[src/rtl/sqrt_pipe_ctrl_if.sv]
// Valid/ready handshake bundle for sqrt_pipe_ctrl: operand entry and result exit.
// slave is the controller side, master is the upstream/downstream side.
interface sqrt_pipe_ctrl_if;
   logic in_valid_i;
   logic in_ready_o;
   logic out_valid_o;
   logic out_ready_i;

   modport master (
      output in_valid_i,
      output out_ready_i,
      input  in_ready_o,
      input  out_valid_o
   );

   modport slave (
      input  in_valid_i,
      input  out_ready_i,
      output in_ready_o,
      output out_valid_o
   );
endinterface

[src/rtl/sqrt_pipe_ctrl.sv]
// Valid/enable sequencer for a STAGES-deep square-root datapath with bubble collapse.
// Optional flush_i port and flush logic are built only when SQRT_PIPE_CTRL_FLUSH_EN is defined.
module sqrt_pipe_ctrl #(
   parameter int STAGES = 4
) (
   input  logic              clk,
   input  logic              rst,
`ifdef SQRT_PIPE_CTRL_FLUSH_EN
   input  logic              flush_i,
`endif
   sqrt_pipe_ctrl_if.slave   hs,
   output logic [STAGES-1:0] en_pipe_o,
   output logic [STAGES-1:0] stage_valid_o,
   output logic [3:0]        occupancy_o,
   output logic [1:0]        state_o
);

   typedef enum logic [1:0] {
      ST_IDLE  = 2'b00,
      ST_RUN   = 2'b01,
      ST_STALL = 2'b10
   } state_t;

   state_t            state_q, state_d;
   logic [STAGES-1:0] v_q, v_d;
   logic [STAGES-1:0] en_raw;
   logic [3:0]        occ_q, occ_d;
   logic              tail_full;
   logic              hold;
   logic              accept;
   logic              drain;

`ifdef SQRT_PIPE_CTRL_FLUSH_EN
   assign hold = rst | flush_i;
`else
   assign hold = rst;
`endif

   // A stage may load unless it and every stage after it are full while the output stalls.
   always_comb begin
      en_raw    = '0;
      tail_full = 1'b1;
      for (int k = STAGES - 1; k >= 0; k--) begin
         tail_full = tail_full & v_q[k];
         en_raw[k] = ~tail_full | hs.out_ready_i;
      end
   end

   assign en_pipe_o      = hold ? '0 : en_raw;
   assign hs.in_ready_o  = en_pipe_o[0];
   assign hs.out_valid_o = v_q[STAGES-1];
   assign accept         = hs.in_valid_i & hs.in_ready_o;
   assign drain          = hs.out_valid_o & hs.out_ready_i;

   always_comb begin
      v_d     = v_q;
      occ_d   = occ_q;
      state_d = ST_RUN;

      if (en_pipe_o[0]) begin
         v_d[0] = hs.in_valid_i;
      end
      for (int k = 1; k < STAGES; k++) begin
         if (en_pipe_o[k]) begin
            v_d[k] = v_q[k-1];
         end
      end

      case ({accept, drain})
         2'b10:   occ_d = occ_q + 4'd1;
         2'b01:   occ_d = occ_q - 4'd1;
         default: occ_d = occ_q;
      endcase

`ifdef SQRT_PIPE_CTRL_FLUSH_EN
      // Flush wins over any accept or drain seen in the same cycle.
      if (flush_i) begin
         v_d   = '0;
         occ_d = '0;
      end
`endif

      if (occ_d == 4'd0) begin
         state_d = ST_IDLE;
      end else if (v_d[STAGES-1] && !hs.out_ready_i) begin
         state_d = ST_STALL;
      end else begin
         state_d = ST_RUN;
      end
   end

   always_ff @(posedge clk) begin
      if (rst) begin
         v_q     <= '0;
         occ_q   <= '0;
         state_q <= ST_IDLE;
      end else begin
         v_q     <= v_d;
         occ_q   <= occ_d;
         state_q <= state_d;
      end
   end

   assign stage_valid_o = v_q;
   assign occupancy_o   = occ_q;
   assign state_o       = state_q;

endmodule

[src/flat_wrapper.sv]
// flat-port wrapper written by rule: the top's interface ports become plain ports
module sqrt_pipe_ctrl_flat 
#(
   parameter int STAGES = 4
)
  (clk, rst, en_pipe_o, stage_valid_o, occupancy_o, state_o, hs_in_valid_i, hs_out_ready_i, hs_in_ready_o, hs_out_valid_o);
  sqrt_pipe_ctrl_if hs_i ();
  input  logic clk;
  input  logic rst;
  output logic [STAGES-1:0] en_pipe_o;
  output logic [STAGES-1:0] stage_valid_o;
  output logic [3:0] occupancy_o;
  output logic [1:0] state_o;
  input wire logic [$bits(hs_i.in_valid_i)-1:0] hs_in_valid_i;
  input wire logic [$bits(hs_i.out_ready_i)-1:0] hs_out_ready_i;
  output wire logic [$bits(hs_i.in_ready_o)-1:0] hs_in_ready_o;
  output wire logic [$bits(hs_i.out_valid_o)-1:0] hs_out_valid_o;
  assign hs_i.in_valid_i = hs_in_valid_i;
  assign hs_i.out_ready_i = hs_out_ready_i;
  assign hs_in_ready_o = hs_i.in_ready_o;
  assign hs_out_valid_o = hs_i.out_valid_o;
  sqrt_pipe_ctrl #(.STAGES(STAGES)) u_core (.clk(clk), .rst(rst), .hs(hs_i), .en_pipe_o(en_pipe_o), .stage_valid_o(stage_valid_o), .occupancy_o(occupancy_o), .state_o(state_o));
endmodule
[config.mk]
export PLATFORM = ihp-sg13g2
export DESIGN_NAME = sqrt_pipe_ctrl_flat
export DESIGN_NICKNAME = d
export VERILOG_FILES = /design/src/rtl/sqrt_pipe_ctrl_if.sv /design/src/rtl/sqrt_pipe_ctrl.sv /design/src/flat_wrapper.sv
export SDC_FILE = /design/constraint.sdc
export NUM_CORES = 1
export LEC_CHECK = 0
export BUFFER_PORTS_ARGS = -buffer_cell sg13g2_buf_4
export CORE_AREA = 20 20 83 86
export DETAILED_ROUTE_END_ITERATION = 10
export DIE_AREA = 0 0 103 106
export GPL_ROUTABILITY_DRIVEN = 0
export GPL_TIMING_DRIVEN = 0
export PLACE_DENSITY_LB_ADDON = 0.05
export SETUP_SLACK_MARGIN = 0.15
export SYNTH_ARGS = -nofsm -noshare
export SYNTH_HDL_FRONTEND = slang
export SYNTH_SLANG_ARGS = --single-unit
[constraint.sdc]
create_clock -name clk -period 1.4 [get_ports clk]
set_input_delay 0.42 -clock clk [delete_from_list [all_inputs] [get_ports clk]]
set_output_delay 0.42 -clock clk [all_outputs]
set_load 0.01 [all_outputs]
[ihp-sg13g2_excerpts/config.mk]
# From ihp-sg13g2/config.mk (excerpt)
# The design's config.mk overrides what is set with ?=.
export DONT_USE_CELLS += \
sg13g2_lgcp_1 \
sg13g2_sighold \
sg13g2_slgcp_1 \
sg13g2_dfrbp_2
export IO_PLACER_V ?= Metal2
export IO_PLACER_H ?= Metal3
export MIN_ROUTING_LAYER    ?= Metal2
export MAX_ROUTING_LAYER    ?= Metal5
[ihp-sg13g2_excerpts/tech.lef]
# From ihp-sg13g2/lef/sg13g2_tech.lef (excerpt)
LAYER Metal1
  TYPE ROUTING ;
  DIRECTION HORIZONTAL ;
  PITCH 0.42 ;
  WIDTH 0.16 ;
END Metal1
LAYER Metal2
  TYPE ROUTING ;
  DIRECTION VERTICAL ;
  PITCH 0.48 ;
  WIDTH 0.20 ;
END Metal2
LAYER Metal3
  TYPE ROUTING ;
  DIRECTION HORIZONTAL ;
  PITCH 0.42 ;
  WIDTH 0.20 ;
END Metal3
LAYER Metal4
  TYPE ROUTING ;
  DIRECTION VERTICAL ;
  PITCH 0.48 ;
  WIDTH 0.20 ;
END Metal4
LAYER Metal5
  TYPE ROUTING ;
  DIRECTION HORIZONTAL ;
  PITCH 0.42 ;
  WIDTH 0.20 ;
END Metal5
# From ihp-sg13g2/lef/sg13g2_stdcell.lef (excerpt)
SITE CoreSite
  CLASS CORE ;
  SIZE 0.48 BY 3.78 ;
END CoreSite
[ihp-sg13g2_excerpts/setRC.tcl]
# From ihp-sg13g2/setRC.tcl (excerpt)
# Resistance in kohm and capacitance in pF, per um of wire. Final timing uses extracted values instead.
set_layer_rc -layer Metal2 -resistance 2.53519E-03 -capacitance 1.69121E-04
set_layer_rc -layer Metal3 -resistance 1.54329E-03 -capacitance 1.82832E-04
set_layer_rc -layer Metal4 -resistance 6.31424E-04 -capacitance 1.66454E-04
set_layer_rc -layer Metal5 -resistance 6.84051E-04 -capacitance 8.57431E-05
set_wire_rc -signal -resistance 2.07259E-03 -capacitance 1.73072E-04
set_wire_rc -clock -resistance 2.48603E-03 -capacitance 1.44812E-04
[ihp-sg13g2_excerpts/cells.lib]
/* An excerpt, not the whole library; the values are those that the flow read. It holds, for a
   selection of cell families, the type with the most total area after synthesis of run 1. Some
   cells of the worst setup path after synthesis of run 1 are included. Some of that path's arcs
   have their delay table, with only the index points near the path's slews and loads. Further
   tables are examples, with their first few index points only. Everything else is left out. */
/* ihp-sg13g2/lib/sg13g2_stdcell_typ_1p20V_25C.lib */
library (sg13g2_stdcell_typ_1p20V_25C) {
  delay_model : table_lookup;
  capacitive_load_unit (1,pf);
  leakage_power_unit : "1pW";
  time_unit : "1ns";
  voltage_unit : "1V";
  input_threshold_pct_fall : 50;
  input_threshold_pct_rise : 50;
  nom_temperature : 25;
  nom_voltage : 1.2;
  output_threshold_pct_fall : 50;
  output_threshold_pct_rise : 50;
  slew_lower_threshold_pct_fall : 20;
  slew_lower_threshold_pct_rise : 20;
  slew_upper_threshold_pct_fall : 80;
  slew_upper_threshold_pct_rise : 80;
  operating_conditions (sg13g2_stdcell_typ_1p20V_25C) {
    process : 1;
    temperature : 25;
    voltage : 1.2;
  }
  power_lut_template (POWER_7x7ds1) {
    variable_1 : input_transition_time;
    variable_2 : total_output_net_capacitance;
  }
  lu_table_template (TIMING_DELAY_7x7ds1) {
    variable_1 : input_net_transition;
    variable_2 : total_output_net_capacitance;
  }
  power_lut_template (passive_POWER_7x1ds1) {
    variable_1 : input_transition_time;
  }
  cell (sg13g2_a21oi_1) {
    area : 9.072;
    cell_leakage_power : 114.477;
    pin (Y) {
      direction : "output";
      function : "!((A1*A2)+B1)";
      max_capacitance : 0.3;
      timing () {
        related_pin : "A2";
        timing_sense : negative_unate;
        timing_type : combinational;
        cell_fall (TIMING_DELAY_7x7ds1) {
          index_1 ("0.0186, 0.0966");
          index_2 ("0.001, 0.0234");
          values ( \
            "0.0437264, 0.138243", \
            "0.0725252, 0.175583" \
          );
        }
      }
    }
    pin (A1) {
      direction : "input";
      capacitance : 0.00301392;
      rise_capacitance : 0.00298592;
      fall_capacitance : 0.00304192;
    }
    pin (A2) {
      direction : "input";
      capacitance : 0.00304949;
      rise_capacitance : 0.00309582;
      fall_capacitance : 0.00300316;
    }
    pin (B1) {
      direction : "input";
      capacitance : 0.00287829;
      rise_capacitance : 0.0029488;
      fall_capacitance : 0.00280779;
    }
  }
  cell (sg13g2_and3_2) {
    area : 12.7008;
    pin (X) {
      direction : "output";
      function : "(A*B*C)";
      max_capacitance : 0.6;
      timing () {
        related_pin : "C";
        timing_sense : positive_unate;
        timing_type : combinational;
        cell_rise (TIMING_DELAY_7x7ds1) {
          index_1 ("0.0966, 0.174, 0.3294");
          index_2 ("0.001, 0.0468");
          values ( \
            "0.155033, 0.24422", \
            "0.177916, 0.268346", \
            "0.214039, 0.307874" \
          );
        }
      }
    }
    pin (A) {
      direction : "input";
      capacitance : 0.00255446;
      rise_capacitance : 0.00255073;
      fall_capacitance : 0.00255819;
    }
    pin (B) {
      direction : "input";
      capacitance : 0.00252396;
      rise_capacitance : 0.00257083;
      fall_capacitance : 0.00247709;
    }
    pin (C) {
      direction : "input";
      capacitance : 0.00252784;
      rise_capacitance : 0.00258596;
      fall_capacitance : 0.00246972;
    }
  }
  cell (sg13g2_buf_1) {
    area : 7.2576;
    pin (X) {
      direction : "output";
      function : "A";
      max_capacitance : 0.3;
      timing () {
        related_pin : "A";
        timing_sense : positive_unate;
        timing_type : combinational;
        cell_fall (TIMING_DELAY_7x7ds1) {
          index_1 ("0.0966, 0.174");
          index_2 ("0.001, 0.0234");
          values ( \
            "0.0854813, 0.142136", \
            "0.105421, 0.163464" \
          );
        }
      }
    }
    pin (A) {
      direction : "input";
      capacitance : 0.00226339;
      rise_capacitance : 0.00229273;
      fall_capacitance : 0.00223405;
    }
  }
  cell (sg13g2_dfrbpq_1) {
    area : 48.9888;
    cell_leakage_power : 510.516;
    pin (Q) {
      direction : "output";
      function : "IQ";
      max_capacitance : 0.3;
    }
    pin (CLK) {
      direction : "input";
      capacitance : 0.00276968;
      rise_capacitance : 0.00296935;
      fall_capacitance : 0.00253673;
      internal_power () {
        rise_power (passive_POWER_7x1ds1) {
          index_1 ("0.0186, 0.0966");
          values ( \
            "0.0110468, 0.0106605" \
          );
        }
      }
    }
    pin (D) {
      direction : "input";
      capacitance : 0.00141962;
      rise_capacitance : 0.00140953;
      fall_capacitance : 0.00142972;
    }
    pin (RESET_B) {
      direction : "input";
      capacitance : 0.00508666;
      rise_capacitance : 0.00509659;
      fall_capacitance : 0.00507838;
    }
    ff (IQ,IQN) {
      clear : "RESET_B'";
      clocked_on : "CLK";
      next_state : "D";
    }
  }
  cell (sg13g2_nand3_1) {
    area : 9.072;
    cell_leakage_power : 87.1848;
    pin (Y) {
      direction : "output";
      function : "!(A*B*C)";
      max_capacitance : 0.3;
    }
    pin (A) {
      direction : "input";
      capacitance : 0.00287977;
      rise_capacitance : 0.00291574;
      fall_capacitance : 0.0028438;
    }
    pin (B) {
      direction : "input";
      capacitance : 0.00300949;
      rise_capacitance : 0.00311491;
      fall_capacitance : 0.00290407;
    }
    pin (C) {
      direction : "input";
      capacitance : 0.00297917;
      rise_capacitance : 0.00310025;
      fall_capacitance : 0.00285809;
    }
  }
  cell (sg13g2_nor2_1) {
    area : 7.2576;
    cell_leakage_power : 82.9235;
    pin (Y) {
      direction : "output";
      function : "!(A+B)";
      max_capacitance : 0.3;
      internal_power () {
        related_pin : "B";
        rise_power (POWER_7x7ds1) {
          index_1 ("0.0186, 0.0966, 0.174");
          index_2 ("0.001, 0.0234");
          values ( \
            "0.00214703, 0.00254861", \
            "0.00206685, 0.00230515", \
            "0.00221496, 0.00228389" \
          );
        }
      }
    }
    pin (A) {
      direction : "input";
      capacitance : 0.00304068;
      rise_capacitance : 0.00301218;
      fall_capacitance : 0.00306918;
    }
    pin (B) {
      direction : "input";
      capacitance : 0.00291906;
      rise_capacitance : 0.00299277;
      fall_capacitance : 0.00284534;
    }
  }
  cell (sg13g2_nor2b_1) {
    area : 9.072;
    pin (Y) {
      direction : "output";
      function : "!(A+!B_N)";
      max_capacitance : 0.3;
      timing () {
        related_pin : "A";
        timing_sense : negative_unate;
        timing_type : combinational;
        cell_rise (TIMING_DELAY_7x7ds1) {
          index_1 ("0.0186, 0.0966");
          index_2 ("0.001, 0.0234");
          values ( \
            "0.035322, 0.168088", \
            "0.0582541, 0.20336" \
          );
        }
      }
    }
    pin (A) {
      direction : "input";
      capacitance : 0.00292348;
      rise_capacitance : 0.00299738;
      fall_capacitance : 0.00284958;
    }
    pin (B_N) {
      direction : "input";
      capacitance : 0.00226593;
      rise_capacitance : 0.00229613;
      fall_capacitance : 0.00223574;
    }
  }
  cell (sg13g2_xnor2_1) {
    area : 14.5152;
    cell_leakage_power : 194.767;
    pin (Y) {
      direction : "output";
      function : "!(A^B)";
      max_capacitance : 0.3;
    }
    pin (A) {
      direction : "input";
      capacitance : 0.00562179;
      rise_capacitance : 0.00565498;
      fall_capacitance : 0.0055886;
    }
    pin (B) {
      direction : "input";
      capacitance : 0.00508831;
      rise_capacitance : 0.00510961;
      fall_capacitance : 0.00506701;
    }
  }
}
**Cells and area after synthesis of run 1, for the excerpt's cell types**

Instances and area:

| library cell | count | area (um2) |
|---|---|---|
| dfrbpq_1 | 10 | 489.9 |
| nor2_1 | 16 | 116.1 |
| a21oi_1 | 6 | 54.4 |
| nor2b_1 | 4 | 36.3 |
| xnor2_1 | 2 | 29.0 |
| nand3_1 | 3 | 27.2 |
| buf_1 | 3 | 21.8 |
| and3_2 | 1 | 12.7 |
| other types (17) | 24 | 264.8 |
| all cells | 69 | 1052.3 |

**Worst setup path after synthesis of run 1, arc by arc**

No wires, ideal clock.

- Kind: input -> output
- Input arrival: 0.4200 ns

Arcs:

| library cell | arc | edges | slew at the input (ns) | fanout | output load (pF) | arc delay (ns) |
|---|---|---|---|---|---|---|
| nor2b_1 | A->Y | fall->rise | 0.0000 | 5 | 0.0148 | 0.1096 |
| and3_2 | C->X | rise->rise | 0.1389 | 4 | 0.0122 | 0.1895 |
| a21oi_1 | A2->Y | rise->fall | 0.0528 | 2 | 0.0122 | 0.1056 |
| buf_1 | A->X | fall->fall | 0.1012 | 1 | 0.0100 | 0.1095 |

- Arrival time: 0.9342 ns
- Data required time: 0.9800 ns
- Path slack: 0.0458 ns

==> impl_metrics.tcl, run 1 <==
set metrics [dict create \
    outcome "finished clean" \
    layout.nets 115 \
    crit_arrival_ps 930 \
    synth_comb_area_leader "simple AND/OR/NAND/NOR gates" \
    worstHoldEndpoint "u_core.stage_valid_o[2]" \
    hold_path.class "reg -> reg" \
    vias_per_cell 5.24 \
    fp.coreArea_um2 3770 \
    tap_cells 0 \
    clk_latency_ps 160 \
    hold_viol 0 \
    hold_path.startpoint "u_core.stage_valid_o[1]" \
    synth_cells 69 \
    antenna_found_initial 0 \
    drive_gt1_share_pct 31.2 \
    r2r_cells 6 \
    fp-row-count 16 \
    synth_area_um2 1050 \
    drv_fanout 0 \
    slew_violations 0 \
    synth_simple_gate_area_share_pct 32.4 \
    grtUsageTotal_pct 3.20 \
    io_pins 20 \
    synth_ff_type "dfrbpq_1" \
    overflow 0 \
    drc 0 \
    placed_cell_area_um2 1420 \
    port_buffers 19 \
    vias 571 \
    die_w_um 103 \
    synth-compound-area-share_pct 9.48 \
    rsz0062_at_grt "true" \
    leakage_nw 147 \
    cts_root_buffer "buf_2" \
    worst_slew_pin_slew_ps 211 \
    die-area_um2 10900 \
    setup_tns_ps 0 \
    synthMuxAreaShare_pct 1.72 \
    cts_buffers 3 \
    power_density_nw_per_um2 389 \
    drv_cap 0 \
    place_hpwl_um 1710 \
    clock-sinks 10 \
    clkTransAtPathRegs_ps 60 \
    ir_drop_mv 2.96 \
    synth_seq_cells 10 \
    design_area_um2 1600 \
    fin_skew_ps 4.10 \
    wl_per_cell_um 20.9 \
    ctsHtreeMaxLevel 1 \
    cts.path.max_buffers 2 \
    fin_crit_ps 1350 \
    max_freq_ghz 0.741 \
    cp-end-kind "primary output" \
    grt_pass1_wl_um 3690 \
    die-height_um 106 \
    path_class "in -> out" \
    r2r_slack_ps 300 \
    setup-violations-final 0 \
    initialDrtViolationCount 76 \
    antenna_left 0 \
    r2r-start "u_core.stage_valid_o[3]" \
    layout.cells.non_filler 109 \
    cp.required_ps 980 \
    num_antenna_cells 0 \
    slew_headroom_pct 91.6 \
    layout-area-overhead-vs-synth_pct 51.7 \
    cp_max_fo 2 \
    wl_um 2280 \
    syn_avg_cell_area_um2 15.3 \
    start_util_pct 27.9 \
    critPathLaunchType "primary input" \
    synth_xor_area_share_pct 5.52 \
    yosysSeqAreaShare_pct 46.6 \
    first_pass_iters 4 \
    cts_tree "built" \
    period_share_pct 96.4 \
    synthDistinctLibCells 25 \
    min_path_cells 2 \
    ys_warn_count 1 \
    grt_pass1_vias 575 \
    grt_max_degree 9 \
    r2r-end "u_core.state_o[1]" \
    placed_cells 99 \
]
## routing by layer
| layer | global-route usage, % | wire [um] |
|---|---|---|
| Metal4 | 0 | 50 |
| Metal3 | 5.00 | 1070 |
| Metal5 | 0 | 0 |
| Metal2 | 8.28 | 1160 |
## cells in the final DEF (no fill, tap or decap), types with 2 or more instances in the layout
master	netlist	final
a21oi_1	6	5
a22oi_1	2	2
and2_1	2	2
and3_1	2	2
buf_1	3	8
buf_2	0	5
buf_4	0	15
buf_8	0	5
dfrbpq_1	10	8
dfrbpq_2	0	2
inv_1	3	3
nand3_1	3	3
nand4_1	2	2
nor2_1	16	15
nor2b_1	4	3
tiehi	1	10
xnor2_1	2	2
xor2_1	2	2
## cell type report
cell class	count	area [um^2]
Tie cell	10	72.6
Sequential cell	10	494
Clock buffer	3	27.2
Timing Repair Buffer	28	417
Buffer	3	39.9
Multi-Input combinational cell	52	530
Fill cell	241	2180
Inverter	3	16.3
## critical path, stage by stage
cell and delay, ps:
buf_16 60, nor2b_2 50, and3_2 150, a21oi_2 80, buf_2 100, buf_8 70
## stage by stage
stage	setup slack, ps	total power (W)	hold slack, ps	utilization [%]
finish	50.1	0.000622	351	42.3
detailed placement	-28.1	0.000507	341	37.5
CTS	65.7	0.000625	363	41.4
global placement	-23.5	0.000506	331	37.2
floorplan	150	0.000459	316	-
global route	17.4	0.000652	366	42.3
## worst max-delay path by stage
stage / startpoint / end / slack, ps / depth (start not counted)
after floorplan: hs_out_ready_i / en_pipe_o[0] / 150 / 4
after global placement: hs_out_ready_i / en_pipe_o[0] / -20 / 6
after detailed placement: hs_out_ready_i / en_pipe_o[0] / -30 / 6
after CTS: hs_out_ready_i / en_pipe_o[0] / 70 / 6
after global routing: hs_out_ready_i / en_pipe_o[0] / 20 / 6
final: hs_out_ready_i / en_pipe_o[0] / 50 / 6
## state kept, by name, indices dropped and copies added, names as in the netlist
name	flops
u_core.stage_valid_o	4
u_core.state_o	2
u_core.occupancy_o	4
## what timing repair did
action,4_1_cts,5_1_grt
pin swaps,0,2
setup buffers,5,2
hold buffers,0,0
endpoints found under the setup margin,4,6
resized for setup,11,3
## Yosys cell counts (all sizes together) (2+ instances only)
cell type | number | area, um^2
a21oi | 6 | 54.4
a22oi | 2 | 21.7
and2 | 2 | 18.1
and3 | 3 | 38.1
buf | 3 | 21.8
dfrbpq | 10 | 490
inv | 3 | 16.3
nand2 | 2 | 18.1
nand3 | 3 | 27.2
nand4 | 2 | 21.8
nor2 | 16 | 116
nor2b | 4 | 36.3
nor4 | 2 | 32.7
xnor2 | 2 | 29.0
xor2 | 2 | 29.0
## kinds of logic after synthesis
group	Yosys count
multiplexers	1
AND/OR/NAND/NOR	37
flip-flops	10
other	1
buffers and inverters	6
XOR/XNOR	4
AO/OA/AOI/OAI	10
## report_power, final
group          internal, W  total, W  switching (W)
Sequential        0.000403  0.000414      0.0000110
Combinational    0.0000581  0.000102      0.0000436
Clock            0.0000428  0.000106      0.0000628
No activity file was read; power rests on OpenSTA's default activity.
==> run 2: changes to the inputs <==
Settings changed: REMOVE_ABC_BUFFERS from default to 1.
==> impl_metrics.tcl, run 2 (synthesis results as in run 1) <==
set metrics [dict create \
    outcome "finished clean" \
    slowest_stage "and3_2" \
    cts_root_buffer "buf_2" \
    grt_max_degree 9 \
    layout_commonest_cell "buf_4" \
    ir_drop_mv 2.59 \
    layout-area-overhead-vs-synth_pct 44.0 \
    die-area_um2 10900 \
    total_power_w 0.000611 \
    slew_violations 0 \
    layout.nets 111 \
    hold_viol 0 \
    placed_cells 97 \
    r2r-start "u_core.stage_valid_o[3]" \
    grt_pass1_wl_um 3470 \
    min_path_cells 2 \
    hold_path.startpoint "u_core.stage_valid_o[1]" \
    r2r-end "u_core.state_o[1]" \
    overflow 0 \
    place_hpwl_um 1720 \
    drive_gt1_share_pct 27.6 \
    cp.buffers_inverters 2 \
    initialDrtViolationCount 41 \
    port_buffers 19 \
    fp-row-count 16 \
    r2r_slack_ps 280 \
    cp_max_fo 3 \
    antenna_found_initial 0 \
    worstHoldEndpoint "u_core.stage_valid_o[2]" \
    cts_buffers 3 \
    critPathLaunch "hs_out_ready_i" \
    rsz0062_at_grt "true" \
    wl_per_cell_um 21.2 \
    cp.required_ps 980 \
    layout.cells.non_filler 105 \
    die_w_um 103 \
    antenna_left 0 \
    first_pass_iters 3 \
    start_util_pct 27.9 \
    crit_chain "buf_16, nor2b_2, and3_2, a21oi_2, buf_4" \
    final_cell_mix "buf_4, nor2_1, tiehi" \
    wl_um 2230 \
    cp-end-kind "primary output" \
    hold_buffers 0 \
    fin_skew_ps 4.46 \
    clk_latency_ps 160 \
    fill_cells 247 \
    period_share_pct 92.0 \
    ctsHtreeMaxLevel 1 \
    setup-violations-final 0 \
    drv_fanout 0 \
    critPathTopFamily "simple AND/OR/NAND/NOR gates" \
    crit_arrival_ps 870 \
    critPathMaxStageDelay_ps 160 \
    die-height_um 106 \
    critPathLaunchType "primary input" \
    vias 528 \
    drc 0 \
    r2r_cells 6 \
    fin_crit_ps 1290 \
    leakage_nw 149 \
    clkTransAtPathRegs_ps 60 \
    fp.coreArea_um2 3770 \
    multi_input_area_um2 526 \
    max_freq_ghz 0.776 \
    grtUsageTotal_pct 3.01 \
    hold_path.class "reg -> reg" \
    regArea_um2 492 \
    setup_tns_ps 0 \
    path_class "in -> out" \
    io_pins 20 \
    cts_tree "built" \
    slew_headroom_pct 91.3 \
    clock-sinks 10 \
    power_density_nw_per_um2 403 \
    num_antenna_cells 0 \
    vias_per_cell 5.03 \
    tap_cells 0 \
    grt_pass1_vias 521 \
    cts.path.max_buffers 2 \
    drv_cap 0 \
    worst_slew_pin_slew_ps 218 \
]
[run 2: cell types whose count changed in the layout (fill, tap and decap cells not counted), sizes merged]
cell and change:
buf -4
[run 2: layout make-up]
type                       count  area share, %
timing repair buffer          27           25.1
multi-input combinational     52           34.7
clock buffer                   3           1.80
inverter                       3           1.08
sequential                    10           32.5
tie                           10           4.79
[run 2: worst max-delay path by stage]
stage,to,slack [ps],cells after the start
global route,hs_in_ready_o,100,5
global placement,hs_in_ready_o,-90,5
detailed placement,u_core.state_o[1],-100,8
CTS,hs_in_ready_o,100,5
finish,hs_in_ready_o,110,5
floorplan,en_pipe_o[0],120,3
[run 2: repair_timing]
action                                  in CTS  in global routing
setup buffers                                4                  2
gates resized for setup                      8                  0
endpoints found under the setup margin       7                  6
pin swaps                                    0                  1
[run 2: metrics by stage]
stage | hold WS (ps) | setup slack, ps | util (%) | area, um^2
after CTS | 358 | 101 | 39.8 | 1500
after floorplan | 314 | 121 | - | 1100
after global placement | 326 | -85.9 | 36.3 | 1370
final | 350 | 112 | 40.1 | 1520
after global routing | 399 | 95.1 | 40.1 | 1520
after detailed placement | 335 | -105 | 36.9 | 1390
[run 2: per-layer routing]
layer	track usage (%)	routed length, um
Metal2	7.40	1210
Metal3	4.97	1000
Metal5	0	0
Metal4	0	18
[run 2: worst reg2reg max path, stage delays in order, from the launching register on]
cell and delay [ps]:
dfrbpq_2 200, buf_1 150, nand4_1 190, and3_1 140, a22oi_1 80, a22oi_1 110
nor4_2 120
[run 2: report_power, final]
part,switching [W],internal [W],total [W]
clock network,0.0000624,0.0000428,0.000105
logic,0.0000413,0.0000502,0.0000915
registers,0.0000112,0.000403,0.000414
total,0.000115,0.000496,0.000611
==> run 3: changes to the inputs <==
Settings changed: MAX_ROUTING_LAYER from default to Metal4, REMOVE_ABC_BUFFERS 1 to default.
==> impl_metrics.tcl, run 3 (synthesis results as in run 1) <==
set metrics [dict create \
    setup_tns_ps 0 \
    drc 0 \
    critPathLaunchType "primary input" \
    cp.required_ps 980 \
    slowest_stage "and3_2" \
    outcome "finished clean" \
    wl_um 2280 \
    placed_cells 99 \
    hold_viol 0 \
    cp.buffers_inverters 3 \
    fp-row-count 16 \
    hold_buffers 0 \
    layout.cells.non_filler 109 \
    max_freq_ghz 0.740 \
    cts_buffers 3 \
    io_pins 20 \
    slew_violations 0 \
    num_antenna_cells 0 \
    cp_max_fo 2 \
    drv_fanout 0 \
    place_hpwl_um 1710 \
    rsz0062_at_grt "true" \
    fin_skew_ps 4.61 \
    drive_gt1_share_pct 31.2 \
    die-height_um 106 \
    route.metal3.wl_um 1060 \
    clkTransAtPathRegs_ps 60 \
    tap_cells 0 \
    overflow 0 \
    timing.hold.ws_ps 351 \
    clock-sinks 10 \
    ctsHtreeMaxLevel 1 \
    final_cell_mix "nor2_1, buf_4, tiehi" \
    initialDrtViolationCount 75 \
    first_pass_iters 4 \
    hold_path.class "reg -> reg" \
    crit_arrival_ps 930 \
    fill_cells 241 \
    vias_per_cell 5.22 \
    wl_metal2_um 1180 \
    port_buffers 19 \
    layout-area-overhead-vs-synth_pct 51.7 \
    clk_latency_ps 160 \
    power_density_nw_per_um2 389 \
    cts.path.max_buffers 2 \
    die_w_um 103 \
    start_util_pct 27.9 \
    leakage_nw 147 \
    routed.top_layer "Metal4" \
    ir_drop_mv 2.95 \
    grt_max_degree 9 \
    critPathTopFamily "buffers and inverters" \
    critPathMaxStageDelay_ps 150 \
    cts_tree "built" \
    drv_cap 0 \
    worst_slew_pin_slew_ps 211 \
    cts_root_buffer "buf_2" \
    grt_pass1_wl_um 3710 \
    fp.coreArea_um2 3770 \
    vias 569 \
    setup-violations-final 0 \
    metal4_length_um 38 \
    cp-end-kind "primary output" \
    grt_pass1_vias 573 \
    die-area_um2 10900 \
    crit_chain "buf_16, nor2b_2, and3_2, a21oi_2, buf_2, buf_8" \
    layout.nets 115 \
    antenna_left 0 \
    total_power_w 0.000621 \
    fin_crit_ps 1350 \
    path_class "in -> out" \
    slew_headroom_pct 91.6 \
    period_share_pct 96.5 \
    grtUsageTotal_pct 4.52 \
    wl_per_cell_um 20.9 \
    antenna_found_initial 0 \
]
[run 3: area by class of cell]
type / count / area (um^2) / share of cell area (%)
tie cells: 10 / 72.6 / 4.55
flip-flops and latches: 10 / 494 / 30.9
repair buffers: 28 / 417 / 26.1
clock buffers: 3 / 27.2 / 1.70
inverters: 3 / 16.3 / 1.02
multi-input cells: 52 / 530 / 33.2
plain buffers: 3 / 39.9 / 2.50
[run 3: worst paths after layout]
| kind | startpoint | end | slack (ps) | cells after the start |
|---|---|---|---|---|
| worst max-delay path | hs_out_ready_i | en_pipe_o[0] | 50 | 6 |
| worst min-delay path | u_core.stage_valid_o[1] | u_core.stage_valid_o[2] | 350 | 2 |
| worst max register to register | u_core.stage_valid_o[3] | u_core.state_o[1] | 300 | 6 |
| worst min register to register | u_core.stage_valid_o[1] | u_core.stage_valid_o[2] | 350 | 2 |
[run 3: worst register-to-register path, stage by stage (launching register included)]
cell,delay (ps)
dfrbpq_2,200
buf_1,140
nand4_1,180
and3_1,150
a22oi_1,80
a22oi_1,120
nor4_2,120
[run 3: layer usage]
metal	vias to the layer above	GRT usage [%]
Metal1	315	-
Metal2	245	8.46
Metal3	9	4.94
Metal4	0	0
Metal5	-	-
[run 3: timing repair]
item                                    CTS  global route
pin swaps                                 0             2
setup buffers                             5             2
gates resized for setup                  11             3
endpoints found under the setup margin    4             6
[run 3: where the power goes]
part	switching (W)	internal, W
registers	0.0000110	0.000403
clock network	0.0000625	0.0000428
logic	0.0000436	0.0000581
[run 3: per-stage QoR]
step	utilization, %	setup WS, ps	cell area (um^2)
final	42.3	49.5	1600
after global routing	42.3	17.4	1600
after CTS	41.4	65.7	1560
after detailed placement	37.5	-28.1	1420
after global placement	37.2	-23.5	1400
after floorplan	-	150	1130
